===== src/rtl/if_id_fetch_stage.sv =====
// rtl/if_id_fetch_stage.sv - instruction fetch stage with IF/ID register, hold buffer and redirect squash
module if_id_fetch_stage #(
  parameter logic [31:0] RESET_PC  = 32'h0000_0000,
  parameter logic [31:0] NOP_INSTR = 32'h0000_0013
) (
  input  logic        clk,
  input  logic        rst_n,
  input  logic        stall_in,
  input  logic        flush_in,
  input  logic [31:0] redirect_pc,
  output logic        imem_req,
  output logic [31:0] imem_addr,
  input  logic        imem_ready,
  input  logic [31:0] imem_rdata,
  output logic        valid_out,
  output logic [31:0] pc_out,
  output logic [31:0] instr_out,
  output logic [4:0]  rs1_out,
  output logic [4:0]  rs2_out,
  output logic [4:0]  rd_out,
  output logic [2:0]  funct3_out,
  output logic [6:0]  funct7_out
);

  typedef enum logic [1:0] {
    S_IDLE  = 2'd0,
    S_FETCH = 2'd1,
    S_DROP  = 2'd2
  } state_t;

  state_t      r_state;
  logic [31:0] r_fetch_pc;
  logic [31:0] r_redir_pc;
  logic        r_hold_valid;
  logic [31:0] r_hold_pc;
  logic [31:0] r_hold_instr;
  logic        r_valid;
  logic [31:0] r_pc;
  logic [31:0] r_instr;

  state_t      w_state_nxt;
  logic [31:0] w_fetch_pc_nxt;
  logic [31:0] w_redir_pc_nxt;
  logic        w_hold_valid_nxt;
  logic [31:0] w_hold_pc_nxt;
  logic [31:0] w_hold_instr_nxt;
  logic        w_valid_nxt;
  logic [31:0] w_pc_nxt;
  logic [31:0] w_instr_nxt;

  logic        w_req;
  logic        w_complete;
  logic [31:0] w_target;
  logic [31:0] w_pc_plus4;

  // Word alignment is enforced by masking, so a misaligned target never reaches the bus.
  assign w_target   = redirect_pc & 32'hFFFF_FFFC;
  assign w_pc_plus4 = r_fetch_pc + 32'd4;
  assign w_complete = w_req & imem_ready;

  // Request is a function of registered state only; the address is simply the fetch PC,
  // which in DROP still holds the squashed request's address until it completes.
  always_comb begin
    w_req = 1'b0;
    case (r_state)
      S_IDLE:  w_req = 1'b0;
      S_FETCH: w_req = !r_hold_valid;
      S_DROP:  w_req = 1'b1;
      default: w_req = 1'b0;
    endcase
  end

  assign imem_req  = w_req;
  assign imem_addr = r_fetch_pc;

  // Next-state and next-register values for the fetch FSM and IF/ID register.
  always_comb begin
    w_state_nxt      = r_state;
    w_fetch_pc_nxt   = r_fetch_pc;
    w_redir_pc_nxt   = r_redir_pc;
    w_hold_valid_nxt = r_hold_valid;
    w_hold_pc_nxt    = r_hold_pc;
    w_hold_instr_nxt = r_hold_instr;
    w_valid_nxt      = r_valid;
    w_pc_nxt         = r_pc;
    w_instr_nxt      = r_instr;

    case (r_state)
      S_IDLE: begin
        w_state_nxt = S_FETCH;
      end

      S_FETCH: begin
        if (flush_in) begin
          // Squash: bubble into decode, drop the buffered word and any word arriving now.
          w_valid_nxt      = 1'b0;
          w_instr_nxt      = NOP_INSTR;
          w_hold_valid_nxt = 1'b0;
          if (w_req && !imem_ready) begin
            // The bus request must run to completion at its old address first.
            w_redir_pc_nxt = w_target;
            w_state_nxt    = S_DROP;
          end else begin
            w_fetch_pc_nxt = w_target;
          end
        end else if (!stall_in) begin
          if (r_hold_valid) begin
            w_valid_nxt      = 1'b1;
            w_pc_nxt         = r_hold_pc;
            w_instr_nxt      = r_hold_instr;
            w_hold_valid_nxt = 1'b0;
          end else if (w_complete) begin
            w_valid_nxt    = 1'b1;
            w_pc_nxt       = r_fetch_pc;
            w_instr_nxt    = imem_rdata;
            w_fetch_pc_nxt = w_pc_plus4;
          end else begin
            w_valid_nxt = 1'b0;
          end
        end else if (w_complete) begin
          // Decode is stalled: park the returning word so it is not lost.
          w_hold_valid_nxt = 1'b1;
          w_hold_pc_nxt    = r_fetch_pc;
          w_hold_instr_nxt = imem_rdata;
          w_fetch_pc_nxt   = w_pc_plus4;
        end
      end

      S_DROP: begin
        // Bubble persists while the squashed request drains; stall has no effect here.
        w_valid_nxt = 1'b0;
        if (flush_in) begin
          w_instr_nxt    = NOP_INSTR;
          w_redir_pc_nxt = w_target;
        end
        if (imem_ready) begin
          w_fetch_pc_nxt = flush_in ? w_target : r_redir_pc;
          w_state_nxt    = S_FETCH;
        end
      end

      default: begin
        w_state_nxt = S_IDLE;
      end
    endcase
  end

  // State and pipeline registers, cleared asynchronously so a mid-request reset aborts at once.
  always_ff @(posedge clk or negedge rst_n) begin
    if (!rst_n) begin
      r_state      <= S_IDLE;
      r_fetch_pc   <= RESET_PC;
      r_redir_pc   <= RESET_PC;
      r_hold_valid <= 1'b0;
      r_hold_pc    <= 32'd0;
      r_hold_instr <= NOP_INSTR;
      r_valid      <= 1'b0;
      r_pc         <= 32'd0;
      r_instr      <= NOP_INSTR;
    end else begin
      r_state      <= w_state_nxt;
      r_fetch_pc   <= w_fetch_pc_nxt;
      r_redir_pc   <= w_redir_pc_nxt;
      r_hold_valid <= w_hold_valid_nxt;
      r_hold_pc    <= w_hold_pc_nxt;
      r_hold_instr <= w_hold_instr_nxt;
      r_valid      <= w_valid_nxt;
      r_pc         <= w_pc_nxt;
      r_instr      <= w_instr_nxt;
    end
  end

  assign valid_out  = r_valid;
  assign pc_out     = r_pc;
  assign instr_out  = r_instr;
  assign rs1_out    = r_instr[19:15];
  assign rs2_out    = r_instr[24:20];
  assign rd_out     = r_instr[11:7];
  assign funct3_out = r_instr[14:12];
  assign funct7_out = r_instr[31:25];

endmodule


===== config.mk =====
export PLATFORM = asap7
export DESIGN_NAME = if_id_fetch_stage
export DESIGN_NICKNAME = d
export VERILOG_FILES = /design/src/rtl/if_id_fetch_stage.sv
export SDC_FILE = /design/constraint.sdc
export NUM_CORES = 1
export LEC_CHECK = 0
export BUFFER_PORTS_ARGS = -buffer_cell BUFx2_ASAP7_75t_R
export CAP_MARGIN = 20
export CORE_ASPECT_RATIO = 0.9
export CORE_MARGIN = 1.2
export CORE_UTILIZATION = 62
export CORNER = WC
export DETAILED_ROUTE_END_ITERATION = 12
export PLACE_DENSITY = 0.88
export SYNTH_ARGS = -nofsm -noshare
export SYNTH_HDL_FRONTEND = slang
export SYNTH_SLANG_ARGS = --single-unit

===== constraint.sdc =====
# times in ps, capacitances in fF
create_clock -name clk -period 1124 [get_ports clk]
set_clock_uncertainty 15 [all_clocks]
set_input_delay 0 -clock clk [delete_from_list [all_inputs] [get_ports clk]]
set_output_delay 0 -clock clk [all_outputs]
set_load 0.5 [all_outputs]

==> results.yml, run 1 <==
run_status:
  status: "finished, violations left"
  violations: "negative hold slack"
worst_setup_path:
  critPathCapture: "r_redir_pc[16]"
  startpoint: "r_state[1]"
  r2r-start: "r_state[1]"
  cp_slowest_cell: "DFFASRHQNx1"
  path_delay_family: "buffers and inverters"
  cp-end-kind: "flop"
  required_ps: 1203
  reg2reg_slack_ps: 335
  worstReg2RegEnd: "r_redir_pc[16]"
  path_cells: "INVx1 > NAND2x1 > AO21x2 > BUFx3 > OA21x2 > BUFx2"
  crit_path_max_fanout: 33
  critPathLaunchType: "flop"
  rr_worst_depth: 6
  slowest_delay_ps: 164
  worst-path-stages: 6
  crit_type: "flop to flop"
  crit_buf_inv: 3
  cp.arrival_ps: 867
final_layout:
  nFillCells: 905
  final_layout_size_suffix_gt1_share_pct: 44.8
  instances_no_fill: 1835
  antenna_cells: 0
  layout-area-overhead-vs-synth_pct: 34.5
  final_nets: 1783
  postLayoutCoreUtil_pct: 84.7
timing:
  worst_pin_slew_ps: 252
  fin_hold_ws_ps: -1.08
  finalMaxSlewViolations: 0
  slew_headroom_pct: 21.2
  max_freq_mhz: 1270
  post-route-min-period_ps: 789
  hold_violations: 1
  rsz0062_at_grt: "false"
  fin_crit_sh_pct: 70.2
  setup_viol: 0
  finalSetupTns_ps: 0
logic_synthesis:
  synth.avg_cell_area_sq_um: 0.144
  yosys.area.top_type: "DFFASRHQNx1"
  synthFlopType: "DFFASRHQNx1"
  yosysUniqueCellTypes: 35
  synth_warnings: 1
  syn_inst: 1046
  synthArstFlopShare_pct: 100
  synth_area_leaders: "DFFASRHQNx1 (49%), NAND2x1 (7.9%), OA21x2 (7.6%)"
  synth_area_sq_um: 150
  synth_most_common_cell: "DFFASRHQNx1"
  synth_common_cells: "DFFASRHQNx1 (196), NAND2x1 (135), INVx1 (128)"
  synth_top_area_share_pct: 49.5
  ys_seq_area_share_pct: 49.5
  ys_ff_latch: 196
routing:
  routed_wirelength_mm: 4.13
  drt_first_pass_iters: 4
  first_iter_violations: 427
  via_count: 13300
  via_per_inst: 7.26
  drt-wirelength-per-cell_um: 2.25
  drc_errors: 0
  ant_nets: 0
floorplan:
  die_height_um: 17.2
  initial_core_util_pct: 63.0
  ios: 192
  design.die.area_sq_um: 323
  coreArea_sq_um: 239
  die_width_um: 18.8
  row_count: 54
hold_path:
  hp-class: "input port to asynchronous set/reset pin"
placement:
  gp_congestion: 0.585
  io_buffers: 189
  placed_cells: 1449
  place_hpwl_mm: 2.24
flow_run:
  maxCapViolCount: 0
cts:
  clock_tree.htree_level_count: 4
  cts.sinks: 196
  cts_made_buffers: 17
  cts_tree: "done"
  insertion_delay_ps: 130
  clock_path_buffers: 2
  cts_root_buf: "BUFx4"
  clkTransAtPathRegs_ps: 32
grt:
  grt_pass1_wl_mm: 6.11
  groute.usage.overall_pct: 14.6
  grt_overflow: 0
  grt_max_degree: 83
  first_global_vias: 11600
power:
  cellPowerDensity_nw_per_um2: 3940
  ir_worst_vdd_mv: 2.40
  cellLeakagePower_nw: 1970
registers in the layout (all words and copies together) (netlist names):
name	cells
r_state	2
r_hold_instr	32
valid_out	1
r_hold_pc	32
instr_out	32
imem_addr	32
pc_out	32
r_redir_pc	32
r_hold_valid	1
per-stage QoR:
step / hold slack [ps] / power (mW) / area [sq um] / setup WS [ps]
final: -1.08 / 0.797 / 202 / 335
after global routing: 2.43 / 0.820 / 202 / 328
after CTS: -80.7 / 0.777 / 198 / 372
after detailed placement: 23.0 / 0.607 / 169 / 407
after global placement: 21.4 / 0.600 / 169 / 413
after floorplan: -57.8 / 0.539 / 159 / 625
worst min path at each step:
stage	end	slack, ps	cells after the start
after floorplan	instr_out[0]	-58	0
after global placement	instr_out[8]	21	1
after detailed placement	instr_out[8]	23	1
after CTS	r_hold_valid	-81	3
after global routing	valid_out	2	7
final	instr_out[9]	-1	6
layer usage:
layer	track usage, %	wire length (um)	up-vias
M2	33.3	1150	7010
M7	0	0	-
M1	-	-	4662
M3	30.8	2150	1463
M5	3.74	155	0
M4	3.85	671	192
M6	0	0	0
cells by family after synthesis:
family / after synthesis / share of synthesized area, %
buffers and inverters: 230 / 8.77
and+or+nand+nor: 279 / 16.9
AOI/OAI and AO/OA: 339 / 24.8
xor gates and xnor gates: 1 / 0.107
other: 1 / 0.0291
DFF: 196 / 49.5
area by class of cell:
type | count | area (sq um) | area share, %
clock buffers | 17 | 3.37 | 1.67
clock inverters | 15 | 3.30 | 1.63
inverters | 128 | 5.63 | 2.79
multi-input cells | 619 | 62.8 | 31.1
flip-flops and latches | 196 | 74.3 | 36.8
well taps | 108 | 3.15 | 1.56
tie cells | 196 | 8.57 | 4.24
repair buffers | 556 | 41.0 | 20.3
repair_timing:
action | in CTS | in global routing
setup buffers | 0 | 0
hold buffers | 297 | 57
hold endpoints to repair | 212 | 54
cell usage in the layout (no fill, tap or decap), types with 2 or more instances in the layout:
cell | netlist | final
OR2x2 | 4 | 4
AND2x2 | 10 | 10
OA211x2 | 45 | 45
AOI22x1 | 3 | 3
AND4x1 | 4 | 4
AOI211x1 | 2 | 2
BUFx2 | 98 | 548
AOI21x1 | 12 | 12
OR5x1 | 7 | 7
CKINVDCx8 | 0 | 4
NOR2x1 | 49 | 49
OA21x2 | 112 | 112
AOI221x1 | 2 | 2
OR4x2 | 3 | 3
AND3x1 | 7 | 7
OAI21x1 | 15 | 15
INVx1 | 128 | 127
OA22x2 | 4 | 4
INVx4 | 0 | 2
NAND2x1 | 135 | 135
BUFx5 | 0 | 5
AO32x1 | 5 | 5
BUFx10 | 0 | 16
OAI22x1 | 34 | 34
AO21x1 | 89 | 88
OR4x1 | 31 | 31
AO221x1 | 6 | 6
AO22x1 | 8 | 7
AO222x2 | 2 | 2
INVx6 | 0 | 3
BUFx8 | 0 | 2
OR3x1 | 26 | 26
DFFASRHQNx1 | 196 | 196
TIEHIx1 | 1 | 196
power breakdown:
group,switching [mW],internal (mW)
Sequential,0.0649,0.258
Clock,0.0723,0.0588
Combinational,0.159,0.182
worst register-to-register path, stage by stage, from the launching register on:
cell and delay [ps]:
DFFASRHQNx1 164, INVx1 101, NAND2x1 113, AO21x2 137, BUFx3 131, OA21x2 67, BUFx2 26
Power figures use the tool's default switching activity.
==> run 2: changes to the inputs <==
--- a/config.mk
+++ b/config.mk
@@ -5,14 +5,15 @@
 export SDC_FILE = /design/constraint.sdc
 export NUM_CORES = 1
 export LEC_CHECK = 0
+export ABC_AREA = 1
 export BUFFER_PORTS_ARGS = -buffer_cell BUFx2_ASAP7_75t_R
 export CAP_MARGIN = 20
 export CORE_ASPECT_RATIO = 0.9
 export CORE_MARGIN = 1.2
-export CORE_UTILIZATION = 62
+export CORE_UTILIZATION = 53
 export CORNER = WC
 export DETAILED_ROUTE_END_ITERATION = 12
-export PLACE_DENSITY = 0.88
+export PLACE_DENSITY = 0.79
 export SYNTH_ARGS = -nofsm -noshare
 export SYNTH_HDL_FRONTEND = slang
 export SYNTH_SLANG_ARGS = --single-unit
==> constraint.sdc (replaced) <==
# times in ps, capacitances in fF
create_clock -name clk -period 660 [get_ports clk]
set_clock_uncertainty 15 [all_clocks]
set_input_delay 0 -clock clk [delete_from_list [all_inputs] [get_ports clk]]
set_output_delay 0 -clock clk [all_outputs]
set_load 0.5 [all_outputs]
==> run 2 against run 1 <==
  * The run now ends clean
  * Maximum frequency rose by 33%
  * Clock power up 63%
  * Synthesized area increased by 7.2%
  * Global-route usage fell by 2.9 points
  * Design area grew 5.5%
  * Wire length down 5.7%
  * Cell count up 8.8%
  * Critical path type unchanged
  * Highest routed layer unchanged
==> results.yml, run 2 <==
worst_setup_path:
  rr_worst_depth: 9
  path_cells: "INVx2 > NOR2x2 > INVx3 > AOI21x1 > NOR2x1 > NOR2x1 > INVx4 > BUFx3 > OAI22x1"
  crit_type: "flop to flop"
  worstReg2RegEnd: "instr_out[16]"
  required_ps: 761
  critPathLaunchType: "flop"
  cp-end-kind: "flop"
  crit_path_max_fanout: 26
  cp.arrival_ps: 694
  slowest_delay_ps: 124
  r2r-start: "r_state[0]"
  path_delay_family: "buffers and inverters"
  crit_buf_inv: 4
  crit_path_frequent_cell: "NOR2x1"
  cp_slowest_cell: "DFFASRHQNx1"
  reg2reg_slack_ps: 66
cts:
  clkTransAtPathRegs_ps: 26
  clock_path_buffers: 2
  cts.sinks: 196
  clock_tree.htree_level_count: 4
  cts_made_buffers: 17
  cts_setup_buffers: 0
  cts_root_buf: "BUFx4"
  cts_tree: "done"
  cts_hold_buf: 331
  insertion_delay_ps: 131
logic_synthesis:
  synth_area_leaders: "DFFASRHQNx1 (46%), NOR2x1 (12%), AO21x1 (9.6%)"
  synth.avg_cell_area_sq_um: 0.136
  synth_top_area_share_pct: 46.1
  synth_most_common_cell: "NOR2x1"
  synthFlopType: "DFFASRHQNx1"
  synthArstFlopShare_pct: 100
  syn_inst: 1186
  ys_ff_latch: 196
  yosysUniqueCellTypes: 29
  yosys.area.top_type: "DFFASRHQNx1"
  synth_common_cells: "NOR2x1 (214), DFFASRHQNx1 (196), AO21x1 (177)"
  ys_seq_area_share_pct: 46.1
  synth_area_sq_um: 161
  synth_warnings: 1
hold_path:
  hp-class: "input port to flop"
  holdCritStartpoint: "imem_ready"
  hold_path_depth: 5
  whs_endpoint: "r_hold_pc[6]"
placement:
  placed_cells: 1617
  dpl_worst_slack_ps: 81.3
  place_hpwl_mm: 2.48
  placed_area_sq_um: 182
  io_buffers: 189
  gp_congestion: 0.582
routing:
  via_count: 13200
  drt_first_pass_iters: 4
  drc_errors: 0
  ant_nets: 0
  drt-wirelength-per-cell_um: 1.95
  via_per_inst: 6.59
  first_iter_violations: 294
  routed_wirelength_mm: 3.90
final_layout:
  antenna_cells: 0
  fin_area_sq_um: 213
  layout_common_cells: "BUFx2 (547), NOR2x1 (214), DFFASRHQNx1 (196), TIEHIx1 (196), AO21x1 (176)"
  final_common_cell: "BUFx2"
  postLayoutCoreUtil_pct: 71.9
  final_nets: 1933
  layout-area-overhead-vs-synth_pct: 32.3
  instances_no_fill: 1997
  final_layout_size_suffix_gt1_share_pct: 35.8
floorplan:
  die_height_um: 18.9
  die_width_um: 20.8
  initial_core_util_pct: 54.3
  coreArea_sq_um: 297
  row_count: 60
  ios: 192
  design.die.area_sq_um: 394
timing:
  slew_headroom_pct: 26.6
  fin_ws_ps: 66.2
  worst_pin_slew_ps: 235
  max_freq_mhz: 1680
  post-route-min-period_ps: 594
  fin_hold_ws_ps: 4.21
  fin_crit_sh_pct: 90.0
  finalMaxSlewViolations: 0
  hold_violations: 0
  finalSetupTns_ps: 0
  setup_viol: 0
  rsz0062_at_grt: "false"
grt:
  groute.usage.overall_pct: 11.7
  grt_pass1_wl_mm: 6.09
  grt_max_degree: 82
  grt_overflow: 0
  first_global_vias: 12000
power:
  ir_worst_vdd_mv: 2.59
  cellLeakagePower_nw: 2070
  cellPowerDensity_nw_per_um2: 6870
  total_power_mw: 1.47
flow_run:
  maxCapViolCount: 0
run_status:
  status: "complete, no violations"
-- run 2: worst max path at each step --
| stage | from | end | depth (start not counted) |
|---|---|---|---|
| finish | r_state[0] | instr_out[16] | 9 |
| floorplan | r_state[1] | imem_addr[7] | 10 |
| CTS | r_state[0] | imem_addr[9] | 8 |
| global placement | r_state[0] | instr_out[17] | 9 |
| global route | r_state[0] | imem_addr[9] | 8 |
| detailed placement | r_state[0] | instr_out[16] | 9 |
-- run 2: tightest hold or removal path: cells and delay by family --
| family | cells | cell delay, ps |
|---|---|---|
| buffers and inverters | 3 | 101 |
| AND/OR/NAND/NOR | 1 | 32 |
| AO/OA/AOI/OAI | 1 | 37 |
-- run 2: logic make-up (layout without fill, tap and decap cells) --
| family | count (synthesis) | in the layout | share of synthesized area, % |
|---|---|---|---|
| flops | 196 | 196 | 46.1 |
| xor+xnor | 1 | 1 | 0.0995 |
| other cells | 1 | 196 | 0.0271 |
| buf+inv | 248 | 744 | 8.84 |
| simple gates | 402 | 402 | 22.6 |
| compound gates | 338 | 338 | 22.3 |
-- run 2: power by group --
part,internal [mW],switching [mW]
combinational,0.352,0.347
sequential,0.441,0.110
clock,0.106,0.107
total,0.899,0.564
-- run 2: cell type report --
cell class / instances / area [sq um]
fill: 1339 / 83.4
sequential: 196 / 74.3
multi-input combinational: 741 / 72.6
timing repair buffer: 563 / 42.1
tie: 196 / 8.57
inverter: 149 / 6.71
clock buffer: 21 / 3.99
tap: 120 / 3.50
clock inverter: 11 / 1.34
-- run 2: metal layers --
metal / up-vias / GRT usage, % / wire [um]
M4: 152 / 2.59 / 454
M6: 0 / 0 / 0
M1: 4916 / - / -
M3: 1043 / 23.7 / 1920
M5: 0 / 2.98 / 140
M2: 7057 / 28.4 / 1380
M7: - / 0 / 0
==> run 3: changes to the inputs <==
--- a/config.mk
+++ b/config.mk
@@ -14,6 +14,7 @@
 export CORNER = WC
 export DETAILED_ROUTE_END_ITERATION = 12
 export PLACE_DENSITY = 0.79
+export REMOVE_ABC_BUFFERS = 1
 export SYNTH_ARGS = -nofsm -noshare
 export SYNTH_HDL_FRONTEND = slang
 export SYNTH_SLANG_ARGS = --single-unit
==> run 3 against run 2 <==
  * Sequential power barely moved
  * Via count decreased by 1.2%
  * Sequential share of layout area rose by 0.084 points
  * Register-to-register slack lost 36 ps
  * Total power decreased by 1.3%
  * Clock power shrank 3%
  * Die area stayed put
  * Core utilization decreased by 0.17 points
  * Critical path depth is 1 higher
  * Sequential cell count did not move
  * Wire length up 0.54%
  * Setup slack got worse by 36 ps
==> results.yml, run 3 (same netlist as run 2, synthesis figures left out) <==
run_status:
  status: "complete, no violations"
routing:
  ant_nets: 0
  drt-wirelength-per-cell_um: 1.97
  drt_first_pass_iters: 5
  wl_m2_mm: 1.34
  via_count: 13000
  m4WireLength_um: 500
  first_iter_violations: 360
  via_per_inst: 6.53
  drc_errors: 0
  wl_m3_mm: 1.99
  routed_wirelength_mm: 3.92
floorplan:
  initial_core_util_pct: 54.3
  die_width_um: 20.8
  coreArea_sq_um: 297
  design.die.area_sq_um: 394
  ios: 192
  row_count: 60
  die_height_um: 18.9
timing:
  post-route-min-period_ps: 629
  rsz0062_at_grt: "false"
  finalMaxSlewViolations: 0
  fin_ws_ps: 30.7
  fin_crit_sh_pct: 95.3
  worst_pin_slew_ps: 304
  hold_violations: 0
  max_freq_mhz: 1590
  setup_viol: 0
  slew_headroom_pct: 5.15
final_layout:
  nFillCells: 1417
  final_layout_size_suffix_gt1_share_pct: 35.7
  final_nets: 1929
  final_common_cell: "BUFx2"
  layout-area-overhead-vs-synth_pct: 31.9
  postLayoutCoreUtil_pct: 71.7
  antenna_cells: 0
  layout_common_cells: "BUFx2 (547), NOR2x1 (214), DFFASRHQNx1 (196), TIEHIx1 (196), AO21x1 (176)"
placement:
  dpl_worst_slack_ps: 54.5
  gp_congestion: 0.591
  io_buffers: 189
  place_hpwl_mm: 2.44
cts:
  cts.sinks: 196
  cts_root_buf: "BUFx4"
  cts_tree: "done"
  cts_made_buffers: 17
  cts_hold_buf: 330
  clock_path_buffers: 2
  clock_tree.htree_level_count: 4
  insertion_delay_ps: 129
  clkTransAtPathRegs_ps: 29
  cts_setup_buffers: 0
power:
  ir_worst_vdd_mv: 3.20
  cellLeakagePower_nw: 2040
  cellPowerDensity_nw_per_um2: 6800
worst_setup_path:
  slowest_delay_ps: 124
  crit_type: "flop to flop"
  crit_path_max_fanout: 16
  cp_slowest_cell: "DFFASRHQNx1"
  required_ps: 740
  critPathLaunchType: "flop"
  cp.arrival_ps: 710
  path_cells: "INVx2 > NOR2x2 > INVx3 > AOI21x1 > OAI21x1 > NOR2x2 > BUFx3 > AND2x2 > BUFx2 > AOI21x1"
  cp-end-kind: "flop"
grt:
  first_global_vias: 12300
  groute.usage.overall_pct: 12.0
  grt_overflow: 0
  grt_max_degree: 84
  grt_pass1_wl_mm: 6.25
hold_path:
  hp-class: "input port to flop"
flow_run:
  maxCapViolCount: 0
run 3: cell types whose count changed in the layout (fill, tap and decap cells not counted), moves of 2 or more:
cell	change
BUFx3	+2
BUFx5	+2
BUFx6f	-7
INVx6	-3
run 3: path summary, 6_finish.rpt:
path,cells past startpoint,start,slack (ps),end
max,10,r_state[0],31,imem_addr[25]
min,7,redirect_pc[9],4,imem_addr[9]
max reg2reg,10,r_state[0],31,imem_addr[25]
min reg2reg,1,r_redir_pc[4],66,r_redir_pc[4]
max in group asynchronous,6,rst_n,499,instr_out[1]
min in group asynchronous,6,rst_n,8,r_hold_instr[30]
run 3: layout make-up:
class | instances | area, sq um | area share, %
Multi-Input combinational cell | 741 | 72.6 | 34.1
Inverter | 149 | 6.72 | 3.16
Clock buffer | 20 | 3.69 | 1.74
Timing Repair Buffer | 559 | 41.5 | 19.5
Clock inverter | 12 | 1.81 | 0.850
Sequential cell | 196 | 74.3 | 34.9
Tie cell | 196 | 8.57 | 4.03
Tap cell | 120 | 3.50 | 1.65
run 3: metal layers:
layer	global-route usage, %	vias to the layer above
M5	2.33	2
M7	0	-
M3	25.0	908
M1	-	4908
M6	0	0
M2	27.7	7089
M4	3.59	102
run 3: critical path: cells and delay by family (launching register included):
| kind | cells | cell delay [ps] |
|---|---|---|
| AO/OA/AOI/OAI | 3 | 112 |
| AND/OR/NAND/NOR | 3 | 159 |
| flip-flops | 1 | 124 |
| buffers and inverters | 4 | 180 |
run 3: stage by stage:
| stage | TNS (ps) | hold WS (ps) | cells | area, sq um | power (mW) |
|---|---|---|---|---|---|
| floorplan | -142605 | -57.8 | 1282 | 162 | 1.01 |
| global placement | 0 | 17.9 | 1614 | 182 | 1.14 |
| detailed placement | 0 | 18.2 | 1614 | 182 | 1.15 |
| CTS | 0 | -32.2 | 1976 | 211 | 1.44 |
| global route | 0 | 0.321 | 1993 | 213 | 1.50 |
| finish | 0 | 4.03 | 1993 | 213 | 1.45 |
run 3: power breakdown:
group	total (mW)	internal [mW]	switching [mW]
combinational	0.691	0.345	0.344
sequential	0.549	0.441	0.108
clock	0.206	0.0986	0.108
total	1.45	0.885	0.559
